File: config.mk
export PLATFORM = ihp-sg13g2
export DESIGN_NAME = hazard_ctrl
export DESIGN_NICKNAME = d
export VERILOG_FILES = /design/src/rtl/hazard_ctrl_pkg.sv /design/src/rtl/hazard_load_use_det.sv /design/src/rtl/hazard_ctrl.sv
export SDC_FILE = /design/constraint.sdc
export NUM_CORES = 1
export LEC_CHECK = 0
export BUFFER_PORTS_ARGS = -buffer_cell sg13g2_buf_4
export CAP_MARGIN = 20
export CORE_AREA = 18 18 81 84
export DETAILED_ROUTE_END_ITERATION = 10
export DIE_AREA = 0 0 99 102
export PLACE_DENSITY_LB_ADDON = 0.15
export SLEW_MARGIN = 20
export SYNTH_ARGS = -nofsm -noshare
export SYNTH_HDL_FRONTEND = slang
export SYNTH_HIERARCHICAL = 1
export SYNTH_SLANG_ARGS = --single-unit
File: constraint.sdc
create_clock -name clk -period 1.95 [get_ports clk]
set_clock_uncertainty 0.2 [all_clocks]
set_input_delay 0.0975 -clock clk [delete_from_list [all_inputs] [get_ports clk]]
set_output_delay 0.0975 -clock clk [all_outputs]
set_load 0.05 [all_outputs]
File: src/rtl/hazard_ctrl_pkg.sv
// Shared types for the pipeline hazard controller: FSM states, register-index constants
// and the bundle of pipe-register control strobes.
package hazard_ctrl_pkg;

  localparam int unsigned REG_W = 4;
  localparam logic [REG_W-1:0] REG_ZERO = 4'h0;

  typedef enum logic [2:0] {
    ST_RUN   = 3'd0,
    ST_IMISS = 3'd1,
    ST_DMISS = 3'd2,
    ST_DRAIN = 3'd3,
    ST_DONE  = 3'd4
  } state_e;

  typedef struct packed {
    logic pc_freeze;
    logic if_id_freeze;
    logic if_id_flush;
    logic id_ex_freeze;
    logic id_ex_flush;
    logic ex_mem_freeze;
    logic icache_abort;
    logic done;
  } pipe_ctrl_t;

  localparam pipe_ctrl_t CTRL_IDLE = '0;
  // Back end stalled on the D-cache; MEM_WB keeps moving and takes a bubble.
  localparam pipe_ctrl_t CTRL_DMISS = '{pc_freeze: 1'b1, if_id_freeze: 1'b1, id_ex_freeze: 1'b1,
                                        ex_mem_freeze: 1'b1, default: 1'b0};
  localparam pipe_ctrl_t CTRL_LOAD_USE = '{pc_freeze: 1'b1, if_id_freeze: 1'b1, id_ex_flush: 1'b1,
                                           default: 1'b0};
  localparam pipe_ctrl_t CTRL_BRANCH = '{if_id_flush: 1'b1, default: 1'b0};
  // Front end starved (I-miss or halt drain): hold PC, feed bubbles into ID.
  localparam pipe_ctrl_t CTRL_SQUASH = '{pc_freeze: 1'b1, if_id_flush: 1'b1, default: 1'b0};
  localparam pipe_ctrl_t CTRL_DONE = '{pc_freeze: 1'b1, if_id_freeze: 1'b1, id_ex_freeze: 1'b1,
                                       ex_mem_freeze: 1'b1, done: 1'b1, default: 1'b0};

endpackage

File: src/rtl/hazard_load_use_det.sv
// Load-use detector: a load in EX whose destination is read by the instruction in ID.
module hazard_load_use_det
  import hazard_ctrl_pkg::*;
(
  input  logic             memtoreg,
  input  logic [REG_W-1:0] dst_reg,
  input  logic [REG_W-1:0] src1,
  input  logic [REG_W-1:0] src2,
  input  logic             use_src1,
  input  logic             use_src2,
  output logic             load_use_c
);

  // R0 is hard-wired zero, so a load into it never creates a dependency.
  assign load_use_c = memtoreg && (dst_reg != REG_ZERO) &&
                      ((use_src1 && (src1 == dst_reg)) || (use_src2 && (src2 == dst_reg)));

endmodule

File: src/rtl/hazard_ctrl.sv
// Pipe-register freeze/flush generator: load-use, branch, I/D-cache miss and halt drain.
// Optional stall counter enabled by defining HAZARD_STALL_CNT_EN.
module hazard_ctrl
  import hazard_ctrl_pkg::*;
#(
  parameter int unsigned CNT_W = 16
) (
  input  logic             clk,
  input  logic             rst,
  input  logic             icache_miss,
  input  logic             dcache_miss,
  input  logic             branch_taken,
  input  logic             halt_id,
  input  logic             halt_wb,
  input  logic             id_ex_memtoreg,
  input  logic [REG_W-1:0] id_ex_dstreg,
  input  logic [REG_W-1:0] if_id_src1,
  input  logic [REG_W-1:0] if_id_src2,
  input  logic             use_src1,
  input  logic             use_src2,
  output logic             pc_freeze,
  output logic             if_id_freeze,
  output logic             if_id_flush,
  output logic             id_ex_freeze,
  output logic             id_ex_flush,
  output logic             ex_mem_freeze,
  output logic             icache_abort,
  output logic             done,
  output logic [CNT_W-1:0] stall_cycles
);

  state_e     state, state_nxt;
  logic       halt_pend, halt_pend_nxt;
  pipe_ctrl_t ctrl;
  logic       load_use_c;

  hazard_load_use_det u_load_use_det (
    .memtoreg   (id_ex_memtoreg),
    .dst_reg    (id_ex_dstreg),
    .src1       (if_id_src1),
    .src2       (if_id_src2),
    .use_src1   (use_src1),
    .use_src2   (use_src2),
    .load_use_c (load_use_c)
  );

  // State register; halt_pend remembers an accepted HLT across a D-miss detour.
  always_ff @(posedge clk) begin
    if (rst) begin
      state     <= ST_RUN;
      halt_pend <= 1'b0;
    end else begin
      state     <= state_nxt;
      halt_pend <= halt_pend_nxt;
    end
  end

  // Next state and zero-latency strobes, highest-priority hazard first.
  always_comb begin
    ctrl          = CTRL_IDLE;
    state_nxt     = state;
    halt_pend_nxt = halt_pend;
    if (rst) begin
      state_nxt = ST_RUN;
    end else if (state == ST_DONE) begin
      ctrl = CTRL_DONE;
    end else if (dcache_miss) begin
      ctrl      = CTRL_DMISS;
      state_nxt = ST_DMISS;
    end else if (halt_pend) begin
      ctrl = CTRL_SQUASH;
      if (halt_wb) begin
        state_nxt = ST_DONE;
      end else if ((state != ST_DRAIN) && icache_miss) begin
        state_nxt = ST_IMISS;
      end else begin
        state_nxt = ST_DRAIN;
      end
    end else if (load_use_c) begin
      ctrl      = CTRL_LOAD_USE;
      state_nxt = ((state == ST_RUN) || !icache_miss) ? ST_RUN : ST_IMISS;
    end else if (branch_taken) begin
      ctrl              = CTRL_BRANCH;
      ctrl.icache_abort = (state == ST_IMISS);
      state_nxt         = ST_RUN;
    end else if (icache_miss) begin
      ctrl      = CTRL_SQUASH;
      state_nxt = ST_IMISS;
    end else if (halt_id) begin
      state_nxt     = ST_DRAIN;
      halt_pend_nxt = 1'b1;
    end else begin
      state_nxt = ST_RUN;
    end
  end

  assign pc_freeze     = ctrl.pc_freeze;
  assign if_id_freeze  = ctrl.if_id_freeze;
  assign if_id_flush   = ctrl.if_id_flush;
  assign id_ex_freeze  = ctrl.id_ex_freeze;
  assign id_ex_flush   = ctrl.id_ex_flush;
  assign ex_mem_freeze = ctrl.ex_mem_freeze;
  assign icache_abort  = ctrl.icache_abort;
  assign done          = ctrl.done;

`ifdef HAZARD_STALL_CNT_EN
  logic [CNT_W-1:0] stall_cnt;

  // Saturating count of hazard stalls; halt drain and DONE are not stalls.
  always_ff @(posedge clk) begin
    if (rst) begin
      stall_cnt <= '0;
    end else if (ctrl.pc_freeze && (state inside {ST_RUN, ST_IMISS, ST_DMISS}) &&
                 (stall_cnt != {CNT_W{1'b1}})) begin
      stall_cnt <= stall_cnt + CNT_W'(1);
    end
  end

  assign stall_cycles = stall_cnt;
`else
  assign stall_cycles = '0;
`endif

endmodule

Word-level counts from Yosys, hierarchy flattened
Cells that the tools add are included.
{ "word_totals": {"reg_bits": 4, "latch_bits": 0, "ramBits": 0, "rom_bits": 0, "in_bits": 22, "output_inout_bits": 24, "mem_count": 0} }
{ "op_classes": {"addsub": 0, "mul": 0, "div_mod_pow": 0, "n_lt_le_gt_ge": 0, "eq_ne": 5, "n_shift": 0, "muxes": 21, "bitwise": 2, "n_reduce_logical": 11} }
{ "ops": {"columns": ["operator", "n"], "rows": [
  ["8-bit two-way mux", 7],
  ["2-bit two-way mux", 5],
  ["3-bit two-way mux", 3],
  ["4-bit == test", 2],
  ["1-bit two-way mux", 6],
  ["1-bit logical AND", 5],
  ["4-bit nonzero test", 1],
  ["3-bit by 1-bit == test with 1-bit output, second input constant", 1],
  ["3-bit == test, second input constant", 1],
  ["3-bit zero test", 1],
  ["3-bit by 2-bit != test with 1-bit output, second input constant", 1],
  ["1-bit logical OR", 2],
  ["1-bit NOT", 2],
  ["2-bit AND reduction", 1],
  ["1-bit zero test", 1]
]} }

Depth between registers and ports, before layout
Gate-level depths: netlist (run 1).
{ "depth": {"ltp_word": 9, "depth_mapped": 8, "depth_no_buf": 8} }

Cells and area by module
Netlist (run 1), hierarchy kept.
{ "by_module_without_submodules": {"columns": ["mod", "instances", "cells_each", "area_per_inst_um2", "seq_area_each_um2"], "rows": [
  ["hazard_ctrl", 1, 62, 720.3, 196.0],
  ["hazard_load_use_det", 1, 15, 196.0, 0.0]
]} }

Worst setup path after synthesis (run 1)
OpenSTA, ideal clock, no wires.
{ "synth_path": {"path_kind": "input to output", "start": "input id_ex_dstreg[3]", "end": "output if_id_freeze", "t_arrival_ns": 1.036, "slack_ns": 0.617, "path_stages": 6, "n_path_buf": 0, "cell_sequence": "xor2_1 > nor3_2 > nand3_1 > a21oi_1 > nand2b_1 > a21oi_1"} }
{ "synth_via": {"elab_chain_cells": 9, "elab_cells_between_ends": 13} }
{ "synth_lines": {"columns": ["element", "line_no", "text"], "rows": [
  ["from (decl)", "hazard_ctrl.sv:16", "input logic [REG_W-1:0] id_ex_dstreg,"],
  ["4-bit == test", "hazard_load_use_det.sv:16", "((use_src1 && (src1 == dst_reg)) || (use_src2 && (src2 == dst_reg)));"],
  ["1-bit logical AND", "hazard_load_use_det.sv:16", null],
  ["1-bit logical OR", "hazard_load_use_det.sv:16", null],
  ["1-bit logical AND (*)", "hazard_load_use_det.sv:15", "assign load_use_c = memtoreg && (dst_reg != REG_ZERO) &&"],
  ["net load_use_c", "hazard_ctrl.sv:35", "logic load_use_c;"],
  ["8-bit two-way mux (*)", "hazard_ctrl.sv:79", "end else if (load_use_c) begin"],
  ["8-bit two-way mux (*)", "hazard_ctrl.sv:70", "end else if (halt_pend) begin"],
  ["8-bit two-way mux (*)", "hazard_ctrl.sv:67", "end else if (dcache_miss) begin"],
  ["8-bit two-way mux (*)", "hazard_ctrl.sv:65", "end else if (state == ST_DONE) begin"],
  ["8-bit two-way mux (*)", "hazard_ctrl.sv:63", "if (rst) begin"],
  ["to (decl)", "hazard_ctrl.sv:22", "output logic if_id_freeze,"]
]} }
The timed path passes the listed nets; every way through them passes the cells marked *.

Final worst setup path (run 1)
{ "layout_path": {"start": "input rst", "end": "output icache_abort"} }
{ "layout_via": {"elab_chain_cells": 1} }
{ "layout_lines": {"columns": ["element", "line_no", "text"], "rows": [
  ["from (decl)", "hazard_ctrl.sv:9", "input logic rst,"],
  ["8-bit two-way mux", "hazard_ctrl.sv:63", null],
  ["to (decl)", "hazard_ctrl.sv:27", "output logic icache_abort,"]
]} }
No other way between the ends.

==> results of run 1 <==
## state kept, by name (all words and copies together), names as in the netlist
signal     count
state          3
halt_pend      1
## power by group through the flow
| stage | combinational [mW] | sequential, mW | clock [mW] |
|---|---|---|---|
| finish | 0.113 | 0.116 | 0.0495 |
| global route | 0.120 | 0.116 | 0.0565 |
| CTS | 0.112 | 0.116 | 0.0503 |
| detailed placement | 0.107 | 0.117 | 0 |
| global placement | 0.108 | 0.117 | 0 |
| floorplan | 0.0759 | 0.117 | 0 |
## layer usage
layer   vias up  global-route usage (%)  wire length (um)
Metal5        -                       0                 0
Metal4        0                       0                18
Metal3        2                    5.05              1030
Metal2      238                    9.17              1420
Metal1      298                       -                 -
## worst reg2reg max path, delay by kind of cell, from the launching register on
kind,cells,stage delay [ps]
flip-flops,1,260
AND/OR/NAND/NOR,2,220
AO/OA/AOI/OAI,1,80
buffers and inverters,1,370
## final cells by class
type                    instances  area (um^2)
clock buffers                   3         27.2
fillers                       279         2570
inverters                       2         10.9
multi-input cells              51          548
flip-flops and latches          4          196
tie cells                      20          145
repair buffers                 35          510
## placed cells by master (no fill, tap or decap)
master	count
buf_1	1
a21oi_1	5
nand2_1	2
a21oi_2	1
nand3_1	3
dfrbpq_1	4
and4_1	1
a221oi_1	1
nor4_2	2
xor2_1	6
tiehi	4
nor3_2	2
tielo	16
a22oi_1	1
nand3b_1	1
buf_2	3
dlygate4sd3_1	5
nor2_2	1
inv_1	2
nor4_1	1
nor3_1	2
nor2_1	11
xnor2_1	2
o21ai_1	1
buf_4	29
nand2b_1	3
nor2b_1	5
## stage by stage
step	total power [mW]	setup slack (ps)	hold WS [ps]	std cells	area, um^2
after CTS	0.278	484	46.0	115	1440
after global placement	0.225	508	41.4	107	1330
after floorplan	0.193	617	-16.2	95	1050
final	0.279	501	50.0	115	1440
after detailed placement	0.224	500	47.7	107	1330
after global routing	0.293	430	46.6	115	1440
## logic make-up after synthesis
group / after synthesis / synth area share [%]
simple gates: 34 / 36.8
buf+inv: 20 / 17.2
compound gates: 9 / 10.3
xor+xnor: 8 / 12.7
flops: 4 / 21.4
other cells: 2 / 1.58
## worst max-delay path by stage
stage | startpoint | to | slack (ps) | depth (start not counted)
floorplan | id_ex_dstreg[3] | if_id_freeze | 620 | 6
global placement | id_ex_dstreg[3] | state[0]$_SDFFE_PP0N_ | 510 | 8
detailed placement | id_ex_dstreg[3] | state[0]$_SDFFE_PP0N_ | 500 | 8
CTS | rst | icache_abort | 480 | 6
global route | id_ex_dstreg[3] | if_id_freeze | 430 | 8
finish | rst | icache_abort | 500 | 6
==> summary.txt, run 1 <==
CP Launch Type = input port
CP endpoint kind = output pin
Vias = 538
r2r setup slk = 700 ps
Avg Vias per Cell = 4.68
Reg2Reg Depth = 4
io pins = 46
vias in the first global route = 592
Max transition margin = 89.2%
Hold Fails Final Rpt = 0
Syn Area/Cell = 11.9 um^2
Post-synth top cells = buf_1, nor2_1, xor2_1, a21oi_1, nor2b_1
core box area = 4010 um^2
Switch Pwr = 0.0891 mW
Clock Power Share = 17.8%
htree depth = 1
Initial Util = 22.9%
outcome = finished, final reports clean
Buf/Inv on CP = 4
nets = 139
hold depth = 4
Sw Share = 32.0%
HP Class = in -> reg
max frequency = 0.690 GHz
cell area after synthesis = 916 um^2
internal power = 0.189 mW
critical setup path kind = in -> out
CTS max path bufs = 2
RR Startpoint = halt_pend$_SDFFE_PP0P_
post-synthesis cell count = 77
max-fanout violation count = 0
clock sinks = 4
Slew @ Worst Pin = 271 ps
WP data arrival = 1150 ps
count of cell types in the netlist = 25
Finish-stage setup viols = 0
delay of the slowest critical-path stage = 360 ps
sequential fraction of design power = 41.6%
crit share post-route = 74.3%
Reg clk slew, reported paths = 30 ps
Layout Utilization = 35.8%
CP max-delay cell = dlygate4sd3_1
area share of the largest cell type after synthesis = 21.4%
Rows = 17
Syn-to-layout area delta = 56.8%
synth top area cells = dfrbpq_1, buf_1, xor2_1
pin count of the biggest net entering global routing = 9
min cycle time layout = 1450 ps
Final Slew Violations = 0
Hold Path Origin = branch_taken
Tapcells = 0
wirelength, routed = 2.47 mm
number of synthesized register bits = 4
initial antenna violation count = 0
number of max-cap violations = 0
most area-hungry cell type in the Yosys netlist = dfrbpq_1
power per cell area = 194 nW/um^2
Crit path max-delay family = buffers and inverters
Die W = 99 um
latest clock arrival within the worst-skew pair = 140 ps
crit-path max FO = 7
CTS buffer count = 3
DIE AREA = 10,100 um^2
combinational power share = 40.6%
Port Buffers = 29
RSZ-0062 raised after global routing = no
Iter 0 DRT Violations = 45
DP Wirelength = 2.24 mm
Hold EP = halt_pend$_SDFFE_PP0P_
antenna-violating nets left = 0
Crit path top cell by count = buf_4
wire per inst = 21.4 um
CTS tree = built
chip height = 102 um
top-count cell post-synth = buf_1
Yosys Warn Count = 4
post-route setup TNS = 0 ps
cell leakage power = 168 nW
crit-path cells = dlygate4sd3_1 > buf_4 > buf_1 > nor4_2 > and4_1 > buf_4
total grt overflow = 0
first-pass GRT wire length = 3.68 mm
reg2reg end = state[2]$_SDFFE_PP0N_
diode count = 0
peak supply drop = 0.817 mV
Hold Buf Count CTS = 5
required time of the critical path = 1650 ps
Post-route DRC = 0
post-synthesis sequential area ratio = 21.4%
Total GRT Usage = 3.45%
ratio of cells with drive above 1 in the final layout = 33.0%
post-CTS setup buffer count = 0
gpl congestion = 0.488
Synth Flop Type = dfrbpq_1
Root Driver = buf_2
PostCTS Resize Cnt = 0
1st-pass router iterations = 4
Note: power is estimated with default switching activity, not from simulation.
==> run 2, diff against run 1 <==
clock period = 1.2 ns   (was 1.95 ns; I/O delays follow)
==> summary.txt, run 2 (synthesis gave the netlist of run 1 again) <==
antenna-violating nets left = 0 (unchanged)
Finished Cell Area = 1650 um^2 (+15%)
r2r setup slk = 220 ps (-480 ps)
max-fanout violation count = 0 (unchanged)
Finish-stage setup viols = 0 (unchanged)
diode count = 0 (unchanged)
latest clock arrival within the worst-skew pair = 130 ps (about the same)
wire per inst = 23.4 um (+8.9%)
required time of the critical path = 940 ps (-710 ps)
crit-path max FO = 4 (-3)
area of the multi-input gates = 610 um^2 (+11%)
min cycle time layout = 1180 ps
CTS max path bufs = 2 (unchanged)
Rows = 17 (unchanged)
crit-path cells = buf_8 > nor4_2 > nand2b_1 > a21oi_2 > buf_2 > nor4_2 > and4_1 > buf_8
Post-route DRC = 0 (unchanged)
CTS buffer count = 3 (unchanged)
io pins = 46 (unchanged)
total grt overflow = 0 (unchanged)
failing checks = negative hold slack
1st-pass router iterations = 2 (-2)
initial antenna violation count = 0 (unchanged)
DP Wirelength = 2.27 mm (+1.4%)
Hold Fails Final Rpt = 2 (+2)
Die W = 99 um (unchanged)
pin count of the biggest net entering global routing = 9 (unchanged)
ratio of cells with drive above 1 in the final layout = 44.1% (+11 points)
Reg2Reg Depth = 4 (unchanged)
htree depth = 1 (unchanged)
total power = 0.484 mW (+74%)
max frequency = 0.848 GHz
Vias = 545 (+1.3%)
Syn-to-layout area delta = 79.6%
critical setup path kind = in -> out
power per cell area = 294 nW/um^2 (+52%)
WHS = -0.263 ps (-50.2 ps)
most frequent cells in the layout = tielo, buf_4, buf_8
DIE AREA = 10,100 um^2 (unchanged)
hold depth = 4 (unchanged)
first-pass GRT wire length = 3.68 mm (unchanged)
HP Class = in -> reg
CP endpoint kind = output pin
Initial Util = 22.9% (unchanged)
Hold EP = state[0]$_SDFFE_PP0N_
RR Startpoint = halt_pend$_SDFFE_PP0P_
delay of the slowest critical-path stage = 170 ps (-190 ps)
CTS tree = built
core box area = 4010 um^2 (unchanged)
crit share post-route = 98.2%
Largest Register = state
cell leakage power = 162 nW (-4.0%)
Filler Cell Count = 265 (-5.0%)
WP data arrival = 920 ps (-230 ps)
chip height = 102 um (unchanged)
DP Area = 1360 um^2 (+2.3%)
Final Slew Violations = 0 (unchanged)
RSZ-0062 raised after global routing = yes
vias in the first global route = 566 (-4.4%)
nets = 142 (+2.2%)
clock sinks = 4 (unchanged)
Reg clk slew, reported paths = 30 ps (about the same)
Max transition margin = 92.8% (+3.6 points)
Slew @ Worst Pin = 181 ps (-90.8 ps)
wirelength, routed = 2.76 mm (+12%)
Avg Vias per Cell = 4.62 (-1.3%)
peak supply drop = 1.31 mV (+60%)
Total GRT Usage = 3.48% (+0.031 points)
outcome = finished with violations
leading registers by flop count = state (3), halt_pend (1)
Root Driver = buf_2
reg2reg end = state[1]$_SDFFE_PP0N_
Port Buffers = 29 (unchanged)
CP Launch Type = input port
Tapcells = 0 (unchanged)
number of max-cap violations = 0 (unchanged)
Iter 0 DRT Violations = 12 (-73%)
Hold Path Origin = branch_taken
CP max-delay cell = and4_1
max FFs per register = 3 (unchanged)
FF+latch area = 196 um^2 (unchanged)
gpl congestion = 0.507 (+4.0%)
[run 2: cell count changes in the layout (fill, tap and decap cells not counted), moves of 4 or more]
cell     before  now
buf_4        29   16
buf_8         0   12
nor2_1       11    6
nor2_2        1    6
a21oi_1       5    1
a21oi_2       1    5
[run 2: timing repair]
item,4_1_cts,5_1_grt
setup endpoints to repair,3,6
hold buffers,3,0
pin swaps,1,16
cloned,0,0
setup buffers,1,1
resized for setup,3,23
hold endpoints to repair,3,0
[run 2: critical path: cells and delay by family]
family,cells,cell delay (ps)
AOI/OAI and AO/OA,1,50
buffers and inverters,3,270
and+or+nand+nor,4,540
[run 2: area by class of cell]
class / count / area share [%]
Clock buffer: 3 / 1.65
Inverter: 2 / 0.662
Multi-Input combinational cell: 51 / 37.0
Sequential cell: 4 / 11.9
Tie cell: 20 / 8.82
Timing Repair Buffer: 38 / 39.9
[run 2: routing by layer]
metal / wire length, um / track usage [%] / part of all wire, %
Metal3: 1050 / 5.28 / 38
Metal5: 0 / 0 / 0
Metal4: 5 / 0 / 0.18
Metal2: 1700 / 9.03 / 62
[run 2: stage by stage]
stage / util, % / worst slack (ps) / cells / TNS, ps
2_1_floorplan: - / -58.4 / 95 / -101
3_3_place_gp: 33.9 / -113 / 110 / -364
3_5_place_dp: 33.9 / -126 / 110 / -396
4_1_cts: 36.4 / 12.5 / 117 / 0
5_1_grt: 41.0 / -53.7 / 118 / -214
6_report: 41.0 / 21.0 / 118 / 0
[run 2: worst max path at each step]
stage	depth (start not counted)	slack [ps]	to	from
2_1_floorplan	6	-60	if_id_freeze	id_ex_dstreg[3]
3_3_place_gp	8	-110	state[0]$_SDFFE_PP0N_	id_ex_dstreg[3]
3_5_place_dp	8	-130	state[0]$_SDFFE_PP0N_	id_ex_dstreg[3]
4_1_cts	8	10	icache_abort	id_ex_dstreg[0]
5_1_grt	10	-50	if_id_flush	id_ex_dstreg[2]
6_report	8	20	icache_abort	id_ex_dstreg[0]
[run 2: power by group]
| group | switching [mW] | internal (mW) | total [mW] |
|---|---|---|---|
| Clock | 0.0298 | 0.0486 | 0.0785 |
| Combinational | 0.119 | 0.0973 | 0.216 |
| Sequential | 0.00284 | 0.186 | 0.189 |
| Total | 0.152 | 0.332 | 0.484 |
==> run 3, diff against run 2 <==
CORE_AREA = 20 20 83 86   (was 18 18 81 84)
DIE_AREA = 0 0 103 106   (was 0 0 99 102)
clock period = 1 ns   (was 1.2 ns; I/O delays follow)
==> summary.txt, run 3 (synthesis gave the netlist of run 1 again) <==
htree depth = 1 (unchanged)
Hold Fails Final Rpt = 1 (-1)
ratio of cells with drive above 1 in the final layout = 41.5% (-2.6 points)
most frequent cells in the layout = buf_4, tielo, buf_8, buf_1, nor2_1
Avg Vias per Cell = 4.73 (+2.4%)
nets = 147 (+3.5%)
Slew @ Worst Pin = 231 ps (+50.3 ps)
crit-path max FO = 6 (+2)
Finished Cell Area = 1720 um^2 (+4.5%)
post-route setup TNS = -1270 ps (-1270 ps)
combinational power share = 45.4% (+0.7 points)
critical setup path kind = in -> out
crit share post-route = 117%
HP Class = in -> reg
Iter 0 DRT Violations = 21 (+9)
Syn-to-layout area delta = 87.7%
antenna-violating nets left = 0 (unchanged)
first-pass GRT wire length = 4.60 mm (+25%)
peak supply drop = 2.08 mV (+59%)
Total GRT Usage = 3.99% (+0.50 points)
vias in the first global route = 646 (+14%)
RSZ-0062 raised after global routing = yes
gpl congestion = 0.536 (+5.7%)
Die W = 103 um (+4.0%)
wirelength, routed = 2.95 mm (+7.2%)
Rows = 16 (-1)
RR Startpoint = state[0]$_SDFFE_PP0N_
sequential fraction of design power = 37.9% (-1.1 points)
Port Buffers = 29 (unchanged)
WHS = -5.03 ps (-4.77 ps)
DP Wirelength = 2.45 mm (+7.6%)
commonest non-fill, non-tap cell in the layout = buf_4
required time of the critical path = 750 ps (-190 ps)
outcome = finished with violations
CP Launch Type = input port
DP Area = 1400 um^2 (+3.3%)
total power = 0.596 mW (+23%)
Sw Share = 31.6% (+0.27 points)
CTS max path bufs = 2 (unchanged)
leading registers by flop count = state (3), halt_pend (1)
latest clock arrival within the worst-skew pair = 140 ps (about the same)
number of max-cap violations = 0 (unchanged)
max frequency = 0.854 GHz
chip height = 106 um (+3.9%)
WP data arrival = 920 ps (about the same)
wire per inst = 24.0 um (+2.8%)
Finish-stage setup viols = 10 (+10)
Post-route DRC = 0 (unchanged)
failing checks = negative hold slack, negative setup slack
Switch Pwr = 0.189 mW (+24%)
CP endpoint kind = output pin
Filler Cell Count = 244 (-7.9%)
diode count = 0 (unchanged)
pin count of the biggest net entering global routing = 7 (-2)
internal power = 0.407 mW (+23%)
core box area = 3770 um^2 (-5.9%)
initial antenna violation count = 0 (unchanged)
CP Launch Point = if_id_src1[0]
total grt overflow = 0 (unchanged)
Clock Power Share = 16.7% (+0.5 points)
min cycle time layout = 1170 ps
1st-pass router iterations = 4 (+2)
post-route setup slack = -172 ps (-193 ps)
DIE AREA = 10,900 um^2 (+8.1%)
power per cell area = 347 nW/um^2 (+18%)
io pins = 46 (unchanged)
max-fanout violation count = 0 (unchanged)
Max transition margin = 90.8% (-2.0 points)
worst slack at placement = -257 ps (-131 ps)
Reg clk slew, reported paths = 30 ps (about the same)
clock sinks = 4 (unchanged)
Initial Util = 24.3% (+1.4 points)
CTS tree = built
Root Driver = buf_2
Hold Path Origin = dcache_miss
Final Slew Violations = 0 (unchanged)
max FFs per register = 3 (unchanged)
Tapcells = 0 (unchanged)
Vias = 582 (+6.8%)
cell leakage power = 143 nW (-12%)
CTS buffer count = 3 (unchanged)
Largest Register = state
[run 3: final timing paths]
path | end | slack (ps) | depth (start not counted)
worst max-delay path | icache_abort | -170 | 9
worst min-delay path | state[0]$_SDFFE_PP0N_ | -5 | 4
worst max register to register | halt_pend$_SDFFE_PP0P_ | 10 | 4
worst min register to register | state[0]$_SDFFE_PP0N_ | 120 | 1
[run 3: worst max-delay path: stages]
cell and delay, ps:
buf_4 70, xor2_1 110, nor3_2 60, nand3_1 50, a21oi_2 100, buf_2 100
nor4_2 90, and4_2 200, buf_8 90
[run 3: through the flow]
step / hold WS (ps) / utilization, % / cells
after floorplan: -62.3 / - / 95
after global placement: 27.0 / 37.2 / 113
after detailed placement: 24.5 / 37.2 / 113
after CTS: -6.25 / 44.6 / 123
after global routing: 10.4 / 45.6 / 123
final: -5.03 / 45.6 / 123
[run 3: layout make-up]
cell class / instances / area [um^2] / share of cell area, %
inverters: 2 / 10.9 / 0.633
tie cells: 20 / 145 / 8.44
repair buffers: 43 / 735 / 42.7
clock buffers: 3 / 27.2 / 1.58
multi-input cells: 51 / 606 / 35.2
flip-flops and latches: 4 / 196 / 11.4
[run 3: timing repair]
| item | 4_1_cts | 5_1_grt |
|---|---|---|
| gates resized for setup | 16 | 3 |
| pin swaps | 8 | 1 |
| hold buffers | 5 | 0 |
| endpoints found under the hold margin | 4 | 0 |
| endpoints found under the setup margin | 11 | 11 |
| setup buffers | 2 | 0 |
[run 3: layer usage]
metal / part of all wire [%] / track usage [%] / wire [um] / up-vias
Metal1: - / - / - / 313
Metal2: 55 / 10.3 / 1640 / 265
Metal3: 44 / 6.22 / 1310 / 4
Metal4: 0.34 / 0 / 10 / 0
Metal5: 0 / 0 / 0 / -
[run 3: power by group through the flow]
stage	registers (mW)	logic (mW)	clock network (mW)
2_1_floorplan	0.228	0.157	0
3_3_place_gp	0.228	0.220	0
3_5_place_dp	0.228	0.220	0
4_1_cts	0.226	0.261	0.102
5_1_grt	0.226	0.288	0.112
6_report	0.226	0.271	0.0996
